$ cat config.mk
export PLATFORM = ihp-sg13g2
export DESIGN_NAME = serial_frame_tx_flat
export DESIGN_NICKNAME = d
export VERILOG_FILES = /design/src/rtl/serial_frame_pkg.sv /design/src/rtl/serial_frame_tx_if.sv /design/src/rtl/serial_frame_tx_bit_down_counter.sv /design/src/rtl/serial_frame_tx.sv /design/src/flat_wrapper.sv
export SDC_FILE = /design/constraint.sdc
export NUM_CORES = 1
export LEC_CHECK = 0
export ABC_AREA = 1
export CAP_MARGIN = 20
export CORE_UTILIZATION = 55
export CTS_CLUSTER_DIAMETER = 40
export DETAILED_ROUTE_END_ITERATION = 10
export DONT_BUFFER_PORTS = 1
export PLACE_DENSITY_LB_ADDON = 0.3
export SYNTH_ARGS = -nofsm -noshare
export SYNTH_HDL_FRONTEND = slang
export SYNTH_SLANG_ARGS = --single-unit
$ cat constraint.sdc
create_clock -name clk -period 1.3 [get_ports clk]
set_input_delay 0.065 -clock clk [delete_from_list [all_inputs] [get_ports clk]]
set_output_delay 0.065 -clock clk [all_outputs]
set_load 0.02 [all_outputs]
$ cat src/rtl/serial_frame_pkg.sv
`default_nettype none
// ============================================================================
//  Module   : serial_frame_pkg
//  Purpose  : Shared types and constants for the serial frame transmitter and
//             the matching receiver controller.
//  Contents : state_t FSM encoding, field widths, idle line level, and a
//             bit-select helper used to mux a field bit by a counter value.
//  Revision : 1.0  initial release
// ============================================================================
package serial_frame_pkg;

   localparam int   PORT_W     = 2;
   localparam int   LEN_W      = 4;
   localparam int   DATA_W     = 15;
   localparam logic IDLE_LEVEL = 1'b1;

   typedef enum logic [2:0] {
      IDLE  = 3'd0,
      START = 3'd1,
      PORT  = 3'd2,
      LEN   = 3'd3,
      DATA  = 3'd4,
      FIN   = 3'd5
   } state_t;

   // Picks vec[idx]. Going through a shift keeps the index width independent
   // of the field width; fields up to 32 bits are supported.
   function automatic logic sel_bit(input logic [31:0] vec, input logic [4:0] idx);
      logic [31:0] sh;
      sh = vec >> idx;
      return sh[0];
   endfunction

endpackage
`default_nettype wire

$ cat src/rtl/serial_frame_tx_if.sv
`default_nettype none
// ============================================================================
//  Module   : serial_frame_tx_if
//  Purpose  : Request/status bundle of the serial frame transmitter.
//  Signals  : clkEn (bit-advance enable), start, port, len, data (request),
//             SerOut (serial line), busy, Done (status).
//  Modports : master - frame source / observer; slave - the transmitter.
//  Revision : 1.0  initial release
// ============================================================================
interface serial_frame_tx_if #(
   parameter int LEN_W  = serial_frame_pkg::LEN_W,
   parameter int DATA_W = serial_frame_pkg::DATA_W
);
   logic                                clkEn;
   logic                                start;
   logic [serial_frame_pkg::PORT_W-1:0] port;
   logic [LEN_W-1:0]                    len;
   logic [DATA_W-1:0]                   data;
   logic                                SerOut;
   logic                                busy;
   logic                                Done;

   modport master (
      output clkEn, start, port, len, data,
      input  SerOut, busy, Done
   );

   modport slave (
      input  clkEn, start, port, len, data,
      output SerOut, busy, Done
   );
endinterface
`default_nettype wire

$ cat src/rtl/serial_frame_tx_bit_down_counter.sv
`default_nettype none
// ============================================================================
//  Module   : bit_down_counter
//  Purpose  : Loadable down-counter that walks the bit index of the field
//             currently being sent.
//  Ports    : clk, rst (sync, active high); ld/ld_val load; en decrements;
//             cnt current value; co high when cnt is zero.
//  Revision : 1.0  initial release
// ============================================================================
module bit_down_counter #(
   parameter int W = 4
) (
   input  wire logic         clk,
   input  wire logic         rst,
   input  wire logic         ld,
   input  wire logic [W-1:0] ld_val,
   input  wire logic         en,
   output logic      [W-1:0] cnt,
   output logic              co
);
   always_ff @(posedge clk) begin
      if (rst)
         cnt <= '0;
      else if (ld)
         cnt <= ld_val;
      else if (en)
         cnt <= cnt - W'(1);
   end

   assign co = (cnt == '0);
endmodule
`default_nettype wire

$ cat src/rtl/serial_frame_tx.sv
`default_nettype none
// ============================================================================
//  Module   : serial_frame_tx
//  Purpose  : Sends start bit, 2-bit port, LEN_W-bit length (MSB first) and
//             len payload bits (MSB first), one bit per clkEn cycle.
//  Ports    : clk, rst (sync, active high); bus (serial_frame_tx_if.slave):
//             clkEn, start, port, len, data in; SerOut, busy, Done out.
//  Revision : 1.0  initial release
// ============================================================================
module serial_frame_tx #(
   parameter int LEN_W  = serial_frame_pkg::LEN_W,
   parameter int DATA_W = serial_frame_pkg::DATA_W
) (
   input wire logic          clk,
   input wire logic          rst,
   serial_frame_tx_if.slave  bus
);
   import serial_frame_pkg::*;

   state_t              state, state_nxt;
   logic [PORT_W-1:0]   port_q;
   logic [LEN_W-1:0]    len_q;
   logic [DATA_W-1:0]   data_q;
   logic                ser_q, ser_nxt;
   logic                busy_q, busy_nxt;
   logic                done_q, done_nxt;
   logic                capture;
   logic                cnt_ld, cnt_en, cnt_co;
   logic [LEN_W-1:0]    cnt_ld_val, cnt, cnt_m1, len_m1;

   bit_down_counter #(.W(LEN_W)) u_cnt (
      .clk    (clk),
      .rst    (rst),
      .ld     (cnt_ld),
      .ld_val (cnt_ld_val),
      .en     (cnt_en),
      .cnt    (cnt),
      .co     (cnt_co)
   );

   assign cnt_m1 = cnt - LEN_W'(1);
   assign len_m1 = len_q - LEN_W'(1);

   always_ff @(posedge clk) begin
      if (rst) begin
         state  <= IDLE;
         port_q <= '0;
         len_q  <= '0;
         data_q <= '0;
         ser_q  <= IDLE_LEVEL;
         busy_q <= 1'b0;
         done_q <= 1'b0;
      end else begin
         state  <= state_nxt;
         ser_q  <= ser_nxt;
         busy_q <= busy_nxt;
         done_q <= done_nxt;
         if (capture) begin
            port_q <= bus.port;
            len_q  <= bus.len;
            data_q <= bus.data;
         end
      end
   end

   // The line is registered, so every transition also selects the bit that
   // the next state will present; without clkEn the line simply holds.
   always_comb begin
      state_nxt  = state;
      ser_nxt    = ser_q;
      capture    = 1'b0;
      cnt_ld     = 1'b0;
      cnt_ld_val = '0;
      cnt_en     = 1'b0;
      busy_nxt   = 1'b0;
      done_nxt   = 1'b0;
      case (state)
         IDLE: begin
            ser_nxt = IDLE_LEVEL;
            if (bus.start) begin
               capture   = 1'b1;
               state_nxt = START;
               ser_nxt   = 1'b0;
            end
         end
         START: if (bus.clkEn) begin
            state_nxt  = PORT;
            cnt_ld     = 1'b1;
            cnt_ld_val = LEN_W'(1);
            ser_nxt    = port_q[1];
         end
         PORT: if (bus.clkEn) begin
            if (cnt_co) begin
               state_nxt  = LEN;
               cnt_ld     = 1'b1;
               cnt_ld_val = LEN_W'(LEN_W - 1);
               ser_nxt    = len_q[LEN_W-1];
            end else begin
               // PORT only ever sees cnt = 1 and 0, so the bit after 1 is 0.
               cnt_en  = 1'b1;
               ser_nxt = port_q[0];
            end
         end
         LEN: if (bus.clkEn) begin
            if (cnt_co) begin
               if (len_q != '0) begin
                  state_nxt  = DATA;
                  cnt_ld     = 1'b1;
                  cnt_ld_val = len_m1;
                  ser_nxt    = sel_bit(32'(data_q), 5'(len_m1));
               end else begin
                  state_nxt = FIN;
                  ser_nxt   = IDLE_LEVEL;
               end
            end else begin
               cnt_en  = 1'b1;
               ser_nxt = sel_bit(32'(len_q), 5'(cnt_m1));
            end
         end
         DATA: if (bus.clkEn) begin
            if (cnt_co) begin
               state_nxt = FIN;
               ser_nxt   = IDLE_LEVEL;
            end else begin
               cnt_en  = 1'b1;
               ser_nxt = sel_bit(32'(data_q), 5'(cnt_m1));
            end
         end
         FIN: begin
            state_nxt = IDLE;
            ser_nxt   = IDLE_LEVEL;
         end
         default: begin
            state_nxt = IDLE;
            ser_nxt   = IDLE_LEVEL;
         end
      endcase
      busy_nxt = (state_nxt == START) || (state_nxt == PORT) ||
                 (state_nxt == LEN)   || (state_nxt == DATA);
      done_nxt = (state_nxt == FIN);
   end

   assign bus.SerOut = ser_q;
   assign bus.busy   = busy_q;
   assign bus.Done   = done_q;
endmodule
`default_nettype wire

$ cat src/flat_wrapper.sv
// flat-port wrapper written by rule: the top's interface ports become plain ports
module serial_frame_tx_flat import serial_frame_pkg::*;
#(
   parameter int LEN_W  = serial_frame_pkg::LEN_W,
   parameter int DATA_W = serial_frame_pkg::DATA_W
)
  (clk, rst, bus_clkEn, bus_start, bus_port, bus_len, bus_data, bus_SerOut, bus_busy, bus_Done);
  serial_frame_tx_if #(.LEN_W(LEN_W), .DATA_W(DATA_W)) bus_i ();
  input wire logic clk;
  input wire logic rst;
  input wire logic [$bits(bus_i.clkEn)-1:0] bus_clkEn;
  input wire logic [$bits(bus_i.start)-1:0] bus_start;
  input wire logic [$bits(bus_i.port)-1:0] bus_port;
  input wire logic [$bits(bus_i.len)-1:0] bus_len;
  input wire logic [$bits(bus_i.data)-1:0] bus_data;
  output wire logic [$bits(bus_i.SerOut)-1:0] bus_SerOut;
  output wire logic [$bits(bus_i.busy)-1:0] bus_busy;
  output wire logic [$bits(bus_i.Done)-1:0] bus_Done;
  assign bus_i.clkEn = bus_clkEn;
  assign bus_i.start = bus_start;
  assign bus_i.port = bus_port;
  assign bus_i.len = bus_len;
  assign bus_i.data = bus_data;
  assign bus_SerOut = bus_i.SerOut;
  assign bus_busy = bus_i.busy;
  assign bus_Done = bus_i.Done;
  serial_frame_tx #(.LEN_W(LEN_W), .DATA_W(DATA_W)) u_core (.clk(clk), .rst(rst), .bus(bus_i));
endmodule
==> flow_metrics.py, run 1 <==
metrics = {
    "outcome": {
        "status": "complete, no violations",
    },
    "power_and_ir_drop": {
        "p_sw_share_pct": 24.4,
        "powerDensity_nw_per_um2": 579,
        "p_clk_share_pct": 18.2,
        "power.switching_w": 0.000623,
        "irDropWorstVdd_uv": 4460,
        "combPwrFrac_pct": 23.1,
        "p_int_w": 0.00193,
        "p_leak_nw": 121,
        "p_seq_share_pct": 58.7,
    },
    "synthesis": {
        "synthTopCellsByCount": "nand2_1 (53), inv_1 (38), o21ai_1 (36), dfrbpq_1 (31), a21oi_1 (29)",
        "ys_types": 24,
        "syn_inst": 271,
        "synthFlopType": "dfrbpq_1",
        "synth_most_common_cell": "nand2_1",
        "synth_area_per_cell_um2": 12.8,
        "ys_ff_latch": 31,
        "synth_top_area_cell": "dfrbpq_1",
        "syn_area_um2": 3470,
        "synth_top_cell_area_share_pct": 43.7,
        "synth.area.top_cells": "dfrbpq_1 (44%), nand2_1 (11%), o21ai_1 (9.4%)",
        "yosys_warnings": 1,
        "seq_area_frac_synth_pct": 43.7,
    },
    "routing": {
        "vias_per_cell": 5.53,
        "first_iter_violations": 153,
        "wl_per_cell_um": 19.2,
        "dr.pass1.iters": 4,
        "remaining_drc_errors": 0,
        "ant_nets": 0,
        "num_vias": 2007,
        "wl_um": 6980,
    },
    "timing": {
        "skew_ns": 0.00572,
        "fmax_ghz": 0.770,
        "tightest_slew_ns": 0.209,
        "setup_violations": 0,
        "final_hold_viol_count": 0,
        "max_slew_margin_pct": 91.7,
        "fin_crit_ns": 1.30,
        "period_share_pct": 99.9,
        "grt_setup_unrepaired": "yes",
        "setup_tns_ns": 0,
        "drv_fanout": 0,
        "maxSlewViolCount": 0,
    },
    "finish": {
        "nNetsFinal": 389,
        "nFillCells": 293,
        "n_antenna_cell": 0,
        "layout-drive-gt1-share_pct": 9.37,
        "final_cell_area_um2": 4410,
        "syn2layout_area_growth_pct": 27.1,
    },
    "floorplan": {
        "core-area_um2": 5990,
        "tap_cells": 0,
        "row_count": 20,
        "die_x_um": 114,
        "die_y_um": 114,
        "initial_utilization_pct": 58.0,
        "ios": 28,
        "die-area_um2": 13100,
    },
    "global_routing": {
        "grt_pass1_vias": 1884,
        "grt-ovfl-total": 0,
        "grt_pass1_wl_um": 11100,
        "antenna_found_initial": 0,
        "grt_max_degree": 9,
        "track_usage_pct": 7.87,
    },
    "worst_setup_path": {
        "r2r-end": "u_core.u_cnt.cnt[0]",
        "crit_path_max_fanout": 6,
        "worstPathRequired_ns": 1.40,
        "reg2reg_setup_slack_ns": 0.001,
        "crit_arrival_ns": 1.40,
        "end_kind": "register",
        "reg2reg_depth": 12,
        "r2r_start": "u_core.u_cnt.cnt[0]",
        "crit_type": "register to register",
        "start_kind": "register",
    },
    "min_path": {
        "hold_end": "u_core.data_q[14]",
        "hold_path.class": "input port to register",
        "whs_path_depth": 2,
        "worstHoldStart": "bus_data[14]",
    },
    "clocking": {
        "cts_root_buf": "buf_4",
        "clk_pin_slew_ns": 0.03,
        "cts_tree": "built",
        "cts_max_path_buffers": 2,
        "cts.sinks": 31,
        "ctsHtreeMaxLevel": 3,
        "numCtsBuffers": 9,
        "insertion_delay_ns": 0.22,
    },
    "place": {
        "gp_congestion": 0.474,
        "place_hpwl_um": 5150,
        "place_area_um2": 3850,
        "place.port_buffers": 0,
    },
    "flow_run": {
        "maxCapViolations": 0,
    },
}
==> power groups by stage <==
stage | clock network (W) | registers [W] | logic [W]
after global routing | 0.000512 | 0.00151 | 0.000666
final | 0.000465 | 0.00150 | 0.000592
after floorplan | 0 | 0.00149 | 0.000368
after global placement | 0 | 0.00151 | 0.000476
after detailed placement | 0 | 0.00151 | 0.000490
after CTS | 0.000478 | 0.00150 | 0.000526
==> sequential cells by signal, indices dropped and copies added, names as in the netlist <==
signal / cells
u_core.state: 3
u_core.bus.busy: 1
u_core.port_q: 2
u_core.data_q: 15
u_core.bus.SerOut: 1
u_core.bus.Done: 1
u_core.len_q: 4
u_core.u_cnt.cnt: 4
==> timing repair <==
item,CTS,global route
hold endpoints to repair,21,1
hold buffers,17,1
resized for setup,0,10
setup buffers,0,13
setup endpoints to repair,0,12
==> kinds of logic (layout without fill, tap and decap cells) <==
group	Yosys count	count (layout)	synth area share, %
buffers and inverters	49	111	8.31
other	1	31	0.209
flip-flops	31	31	43.7
AO/OA/AOI/OAI	70	70	18.5
AND/OR/NAND/NOR	115	115	27.1
XOR/XNOR	5	5	2.09
==> placed cells by master (no fill, tap or decap), types with 5 or more instances in the layout <==
cell           instances
nand2_2                5
buf_4                 12
dlygate4sd3_1         18
nand3_1               18
nor2_1                19
tiehi                 31
a22oi_1                5
a21oi_1               29
buf_1                 37
inv_1                 38
nor2_2                 5
o21ai_1               36
dfrbpq_1              28
nand2_1               52
nor3_1                 5
==> worst max-delay path, stage by stage, from the launching register on <==
cell and delay [ns]:
dfrbpq_2 0.21, nor2_2 0.13, nand2_2 0.09, nor2_2 0.09, nand2_2 0.08, inv_2 0.05, nand4_1 0.15, nand2_2 0.07
inv_2 0.04, nand2_2 0.05, buf_1 0.10, o21ai_1 0.06, nor2_1 0.06
==> per-stage QoR <==
stage	total power [W]	std cells	setup slack, ns	hold slack [ns]	util, %
2_1_floorplan	0.00185	301	0.145	0.118	-
4_1_cts	0.00250	349	0.00646	0.000309	71.2
6_report	0.00256	363	0.00122	0.0164	73.7
3_5_place_dp	0.00200	322	0.0162	0.133	64.3
3_3_place_gp	0.00198	321	0.0685	0.132	64.2
5_1_grt	0.00269	363	-0.0914	0.00102	73.7
==> cell type report <==
class	count	area [um2]	share of cell area, %
clock inverter	1	5.44	0.123
sequential	31	1520	34.5
multi-input combinational	190	1670	37.9
tie	31	225	5.10
clock buffer	9	131	2.96
inverter	40	223	5.06
timing repair buffer	61	633	14.3
==> per-layer routing <==
metal | vias to the layer above | global-route usage, % | wire (um)
Metal4 | 0 | 0.700 | 358
Metal2 | 878 | 20.6 | 3780
Metal5 | - | 0 | 0
Metal3 | 70 | 11.4 | 2840
Metal1 | 1059 | - | -
==> worst max path at each step <==
stage | start | end | cells past startpoint
detailed placement | u_core.u_cnt.cnt[0] | u_core.u_cnt.cnt[0] | 12
floorplan | u_core.u_cnt.cnt[0] | u_core.u_cnt.cnt[0] | 12
finish | u_core.u_cnt.cnt[0] | u_core.u_cnt.cnt[0] | 12
global placement | u_core.u_cnt.cnt[0] | u_core.u_cnt.cnt[0] | 12
CTS | u_core.u_cnt.cnt[0] | u_core.u_cnt.cnt[0] | 12
global route | u_core.u_cnt.cnt[0] | u_core.u_cnt.cnt[0] | 12
No activity file was read; power rests on OpenSTA's default activity.
==> run 2, diff against run 1 <==
==> constraint.sdc (replaced) <==
create_clock -name clk -period 1.3 [get_ports clk]
set_input_delay 0.195 -clock clk [delete_from_list [all_inputs] [get_ports clk]]
set_output_delay 0.195 -clock clk [all_outputs]
set_load 0.02 [all_outputs]
==> run 2 against run 1 <==
Worst setup slack better by 0.035 ns. Critical path depth is the same. Clock power about the same. Critical endpoint is now u_core.u_cnt.cnt[2].
==> flow_metrics.py, run 2 (synthesis gave the netlist of run 1 again) <==
metrics = {
    "place": {
        "gp_congestion": 0.478,
        "place_inst": 323,
        "place_area_um2": 3860,
        "place_hpwl_um": 5230,
        "place.port_buffers": 0,
    },
    "routing": {
        "wl_per_cell_um": 18.7,
        "remaining_drc_errors": 0,
        "first_iter_violations": 162,
        "num_vias": 1883,
        "wl_um": 6460,
        "vias_per_cell": 5.44,
        "dr.pass1.iters": 4,
        "ant_nets": 0,
    },
    "floorplan": {
        "row_count": 20,
        "ios": 28,
        "die_y_um": 114,
        "die_x_um": 114,
        "core-area_um2": 5990,
        "die-area_um2": 13100,
        "initial_utilization_pct": 58.0,
        "tap_cells": 0,
    },
    "timing": {
        "maxSlewViolCount": 0,
        "fmax_ghz": 0.791,
        "drv_fanout": 0,
        "fin_hold_ws_ns": 0.0359,
        "period_share_pct": 97.2,
        "fin_crit_ns": 1.26,
        "max_slew_margin_pct": 92.0,
        "setup_violations": 0,
        "grt_setup_unrepaired": "yes",
        "setup_tns_ns": 0,
        "tightest_slew_ns": 0.201,
        "final_hold_viol_count": 0,
        "skew_ns": 0.00568,
    },
    "worst_setup_path": {
        "path_cells": "nor2_2 -> nand2_2 -> nor2_2 -> nand2_2 -> inv_2 -> nand4_1 -> nand2_2 -> inv_4 -> nand2_2 -> buf_8 -> o21ai_1 -> a21oi_1",
        "crit_type": "register to register",
        "critPathBufInv": 3,
        "start_kind": "register",
        "crit_arrival_ns": 1.36,
        "cp_slowest_stage_delay_ns": 0.21,
        "end_kind": "register",
        "critPathSlowestCell": "dfrbpq_2",
        "worstPathRequired_ns": 1.40,
        "crit_family": "simple AND/OR/NAND/NOR gates",
        "crit_top_cell": "nand2_2",
        "crit_path_max_fanout": 6,
    },
    "global_routing": {
        "antenna_found_initial": 0,
        "grt-ovfl-total": 0,
        "grt_pass1_wl_um": 10300,
        "track_usage_pct": 7.35,
        "grt_max_degree": 9,
        "grt_pass1_vias": 1793,
    },
    "clocking": {
        "clk_pin_slew_ns": 0.03,
        "insertion_delay_ns": 0.22,
        "ctsHtreeMaxLevel": 3,
        "cts_max_path_buffers": 2,
        "postCtsHoldBufs": 0,
        "numCtsBuffers": 9,
        "cts.sinks": 31,
        "cts_tree": "built",
        "cts_root_buf": "buf_4",
    },
    "finish": {
        "largest_register": "u_core.data_q",
        "fin_cells": 346,
        "reg_top3": "u_core.data_q (15), u_core.len_q (4), u_core.u_cnt.cnt (4)",
        "final_cell_mix": "nand2_1 (53), inv_1 (39), buf_1 (39)",
        "syn2layout_area_growth_pct": 18.9,
        "final_cell_area_um2": 4130,
        "largest_register_ffs": 15,
        "nNetsFinal": 372,
        "n_antenna_cell": 0,
        "layout_commonest_cell": "nand2_1",
        "layout-drive-gt1-share_pct": 8.67,
        "nFillCells": 324,
    },
    "power_and_ir_drop": {
        "irDropWorstVdd_uv": 5340,
        "p_leak_nw": 130,
        "powerDensity_nw_per_um2": 611,
    },
    "flow_run": {
        "maxCapViolations": 0,
    },
    "min_path": {
        "hold_path.class": "input port to register",
    },
    "outcome": {
        "status": "complete, no violations",
    },
}
-- run 2: routing by layer --
metal	wire length (um)	share of wire (%)	vias up	GRT usage, %
Metal3	2760	43	58	11.5
Metal1	-	-	1026	-
Metal4	282	4.4	0	0.110
Metal5	0	0	-	0
Metal2	3410	53	799	18.6
-- run 2: path summary, 6_finish.rpt --
check | to | cells after the start | slack, ns | start
setup / recovery | u_core.u_cnt.cnt[2] | 12 | 0.04 | u_core.u_cnt.cnt[0]
hold / removal | u_core.state[2] | 1 | 0.04 | rst
setup reg to reg | u_core.u_cnt.cnt[2] | 12 | 0.04 | u_core.u_cnt.cnt[0]
hold reg to reg | u_core.port_q[1] | 2 | 0.29 | u_core.port_q[1]
-- run 2: layout make-up --
cell class / instances / area (um2) / share of cell area (%)
Clock inverter: 1 / 5.44 / 0.132
Sequential cell: 31 / 1520 / 36.9
Clock buffer: 9 / 131 / 3.16
Inverter: 40 / 225 / 5.45
Timing Repair Buffer: 44 / 354 / 8.57
Multi-Input combinational cell: 190 / 1670 / 40.3
Tie cell: 31 / 225 / 5.45
-- run 2: repair_timing --
item	in CTS	in global routing
pin swaps	1	8
setup buffers	3	10
cloned	0	0
endpoints found under the setup margin	2	10
gates resized for setup	0	7
-- run 2: per-stage QoR --
step                      setup slack (ns)  total power (W)  utilization [%]
after floorplan                      0.145          0.00185                -
after global placement              0.0673          0.00198             64.3
after detailed placement           -0.0228          0.00200             64.5
after CTS                          0.00313          0.00248             67.1
after global routing               -0.0318          0.00265             69.0
final                               0.0361          0.00252             69.0
-- run 2: where the power goes --
| group | switching, W | total [W] | internal [W] |
|---|---|---|---|
| clock | 0.000212 | 0.000466 | 0.000254 |
| combinational | 0.000332 | 0.000557 | 0.000225 |
| sequential | 0.0000671 | 0.00150 | 0.00143 |
-- run 2: worst reg2reg max path, delay by kind of cell, from the launching register on --
family	cells	stage delay, ns
buffers and inverters	3	0.17
AND/OR/NAND/NOR	7	0.65
flip-flops	1	0.21
AO/OA/AOI/OAI	2	0.12
==> run 3, diff against run 2 <==
--- a/config.mk
+++ b/config.mk
@@ -7,7 +7,7 @@
 export LEC_CHECK = 0
 export ABC_AREA = 1
 export CAP_MARGIN = 20
-export CORE_UTILIZATION = 55
+export CORE_UTILIZATION = 45
 export CTS_CLUSTER_DIAMETER = 40
 export DETAILED_ROUTE_END_ITERATION = 10
 export DONT_BUFFER_PORTS = 1
==> run 3 against run 2 <==
Register-to-register slack better by 0.05 ns. Hold slack about the same. Sequential share of layout area barely moved. Sequential power is essentially flat. First-iteration DRC count down 48%. Clock power about the same. Largest cell class unchanged. Final cell count fell by 0.58%. Clock skew is 0.0026 ns lower. Routed wire length fell by 0.20%. Non-clock buffer count shrank 2. Count of clock-buffer cells in the layout did not move. Design area decreased by 0.13%.
==> flow_metrics.py, run 3 (synthesis gave the netlist of run 1 again) <==
metrics = {
    "worst_setup_path": {
        "critPathBufInv": 3,
        "end_kind": "register",
        "cp_slowest_stage_delay_ns": 0.19,
        "crit_path_max_fanout": 6,
        "crit_family": "simple AND/OR/NAND/NOR gates",
        "reg2reg_setup_slack_ns": 0.09,
        "worstPathRequired_ns": 1.40,
        "critPathSlowestCell": "dfrbpq_2",
        "crit_top_cell": "nand2_2",
        "crit_type": "register to register",
        "crit_arrival_ns": 1.31,
        "path_cells": "nor2_2 -> nand2_2 -> nor2_2 -> nand2_2 -> inv_2 -> nand4_1 -> nand2_2 -> inv_2 -> nand2_2 -> buf_8 -> o21ai_1 -> a21oi_1",
        "start_kind": "register",
    },
    "routing": {
        "wl_um": 6440,
        "wl_per_cell_um": 18.7,
        "ant_nets": 0,
        "first_iter_violations": 85,
        "remaining_drc_errors": 0,
        "vias_per_cell": 5.44,
        "num_vias": 1870,
        "dr.pass1.iters": 4,
    },
    "flow_run": {
        "maxCapViolations": 0,
    },
    "finish": {
        "layout_commonest_cell": "nand2_1",
        "reg_top3": "u_core.data_q (15), u_core.len_q (4), u_core.u_cnt.cnt (4)",
        "largest_register": "u_core.data_q",
        "final_cell_mix": "nand2_1 (53), inv_1 (39), o21ai_1 (36)",
        "final_cell_area_um2": 4120,
        "nFillCells": 434,
        "syn2layout_area_growth_pct": 18.8,
        "n_antenna_cell": 0,
        "nNetsFinal": 370,
        "layout-drive-gt1-share_pct": 8.72,
        "largest_register_ffs": 15,
    },
    "clocking": {
        "cts_tree": "built",
        "cts_root_buf": "buf_4",
        "ctsHtreeMaxLevel": 3,
        "cts.sinks": 31,
        "numCtsBuffers": 9,
        "cts_max_path_buffers": 2,
        "insertion_delay_ns": 0.22,
        "clk_pin_slew_ns": 0.04,
    },
    "global_routing": {
        "grt_pass1_vias": 1779,
        "grt-ovfl-total": 0,
        "grt_pass1_wl_um": 10200,
        "track_usage_pct": 5.91,
        "grt_max_degree": 9,
        "antenna_found_initial": 0,
    },
    "min_path": {
        "hold_path.class": "input port to register",
    },
    "floorplan": {
        "initial_utilization_pct": 47.8,
        "core-area_um2": 7260,
        "die-area_um2": 15100,
        "ios": 28,
        "die_x_um": 123,
        "row_count": 22,
        "tap_cells": 0,
        "die_y_um": 123,
    },
    "timing": {
        "skew_ns": 0.00309,
        "drv_fanout": 0,
        "final_hold_viol_count": 0,
        "fin_crit_ns": 1.21,
        "max_slew_margin_pct": 91.4,
        "period_share_pct": 93.2,
        "setup_violations": 0,
        "fin_hold_ws_ns": 0.0360,
        "fmax_ghz": 0.825,
        "maxSlewViolCount": 0,
        "grt_setup_unrepaired": "yes",
        "tightest_slew_ns": 0.215,
    },
    "power_and_ir_drop": {
        "power.switching_w": 0.000606,
        "p_sw_share_pct": 24.1,
        "p_int_w": 0.00191,
        "powerDensity_nw_per_um2": 610,
        "combPwrFrac_pct": 22.4,
        "p_clk_share_pct": 18.5,
        "p_leak_nw": 209,
        "p_seq_share_pct": 59.1,
        "irDropWorstVdd_uv": 6560,
    },
    "place": {
        "place_area_um2": 3840,
        "place_hpwl_um": 5140,
        "gp_congestion": 0.487,
        "place.port_buffers": 0,
    },
    "outcome": {
        "status": "complete, no violations",
    },
}
[run 3: metal layers]
layer   GRT usage [%]  routed length (um)  part of all wire, %  vias to the layer above
Metal5              0                   0                    0                        -
Metal4              0                 162                  2.5                        0
Metal3           9.33                2740                   43                       39
Metal2           15.0                3540                   55                      809
Metal1              -                   -                    -                     1022
[run 3: metrics by stage]
| step | cells | TNS (ns) | utilization [%] | power, W | worst slack [ns] |
|---|---|---|---|---|---|
| after floorplan | 301 | 0 | - | 0.00185 | 0.145 |
| after global placement | 320 | 0 | 52.8 | 0.00199 | 0.00527 |
| after detailed placement | 320 | 0 | 52.8 | 0.00200 | 0.0162 |
| after CTS | 330 | 0 | 54.7 | 0.00247 | 0.00345 |
| after global routing | 344 | -0.0419 | 56.8 | 0.00265 | -0.0419 |
| final | 344 | 0 | 56.8 | 0.00251 | 0.0882 |
[run 3: layout make-up]
| type | instances | area (um2) | area share, % |
|---|---|---|---|
| Multi-Input combinational cell | 190 | 1660 | 40.3 |
| Clock inverter | 1 | 5.44 | 0.132 |
| Inverter | 40 | 221 | 5.37 |
| Tie cell | 31 | 225 | 5.46 |
| Sequential cell | 31 | 1520 | 36.9 |
| Clock buffer | 9 | 131 | 3.17 |
| Timing Repair Buffer | 42 | 357 | 8.67 |
[run 3: path summary, 6_finish.rpt]
kind	start	to	depth (start not counted)
min	rst	u_core.state[2]	1
max	u_core.u_cnt.cnt[1]	u_core.u_cnt.cnt[3]	12
min reg2reg	u_core.data_q[0]	u_core.data_q[0]	2
max reg2reg	u_core.u_cnt.cnt[1]	u_core.u_cnt.cnt[3]	12
[run 3: repair_timing]
item	CTS	global route
endpoints found under the hold margin	0	1
resized for setup	0	8
hold buffers	0	1
setup buffers	0	14
setup endpoints to repair	0	20
[run 3: worst register-to-register path, stage delays in order (launching register included)]
cell,delay [ns]
dfrbpq_2,0.19
nor2_2,0.11
nand2_2,0.08
nor2_2,0.07
nand2_2,0.08
inv_2,0.04
nand4_1,0.14
nand2_2,0.07
inv_2,0.04
nand2_2,0.05
buf_8,0.09
o21ai_1,0.05
a21oi_1,0.07
[run 3: power by group through the flow]
stage / Combinational [W] / Clock [W] / Sequential, W
after floorplan: 0.000368 / 0 / 0.00149
after global placement: 0.000496 / 0 / 0.00149
after detailed placement: 0.000504 / 0 / 0.00150
after CTS: 0.000506 / 0.000477 / 0.00148
after global routing: 0.000640 / 0.000519 / 0.00150
final: 0.000564 / 0.000465 / 0.00149
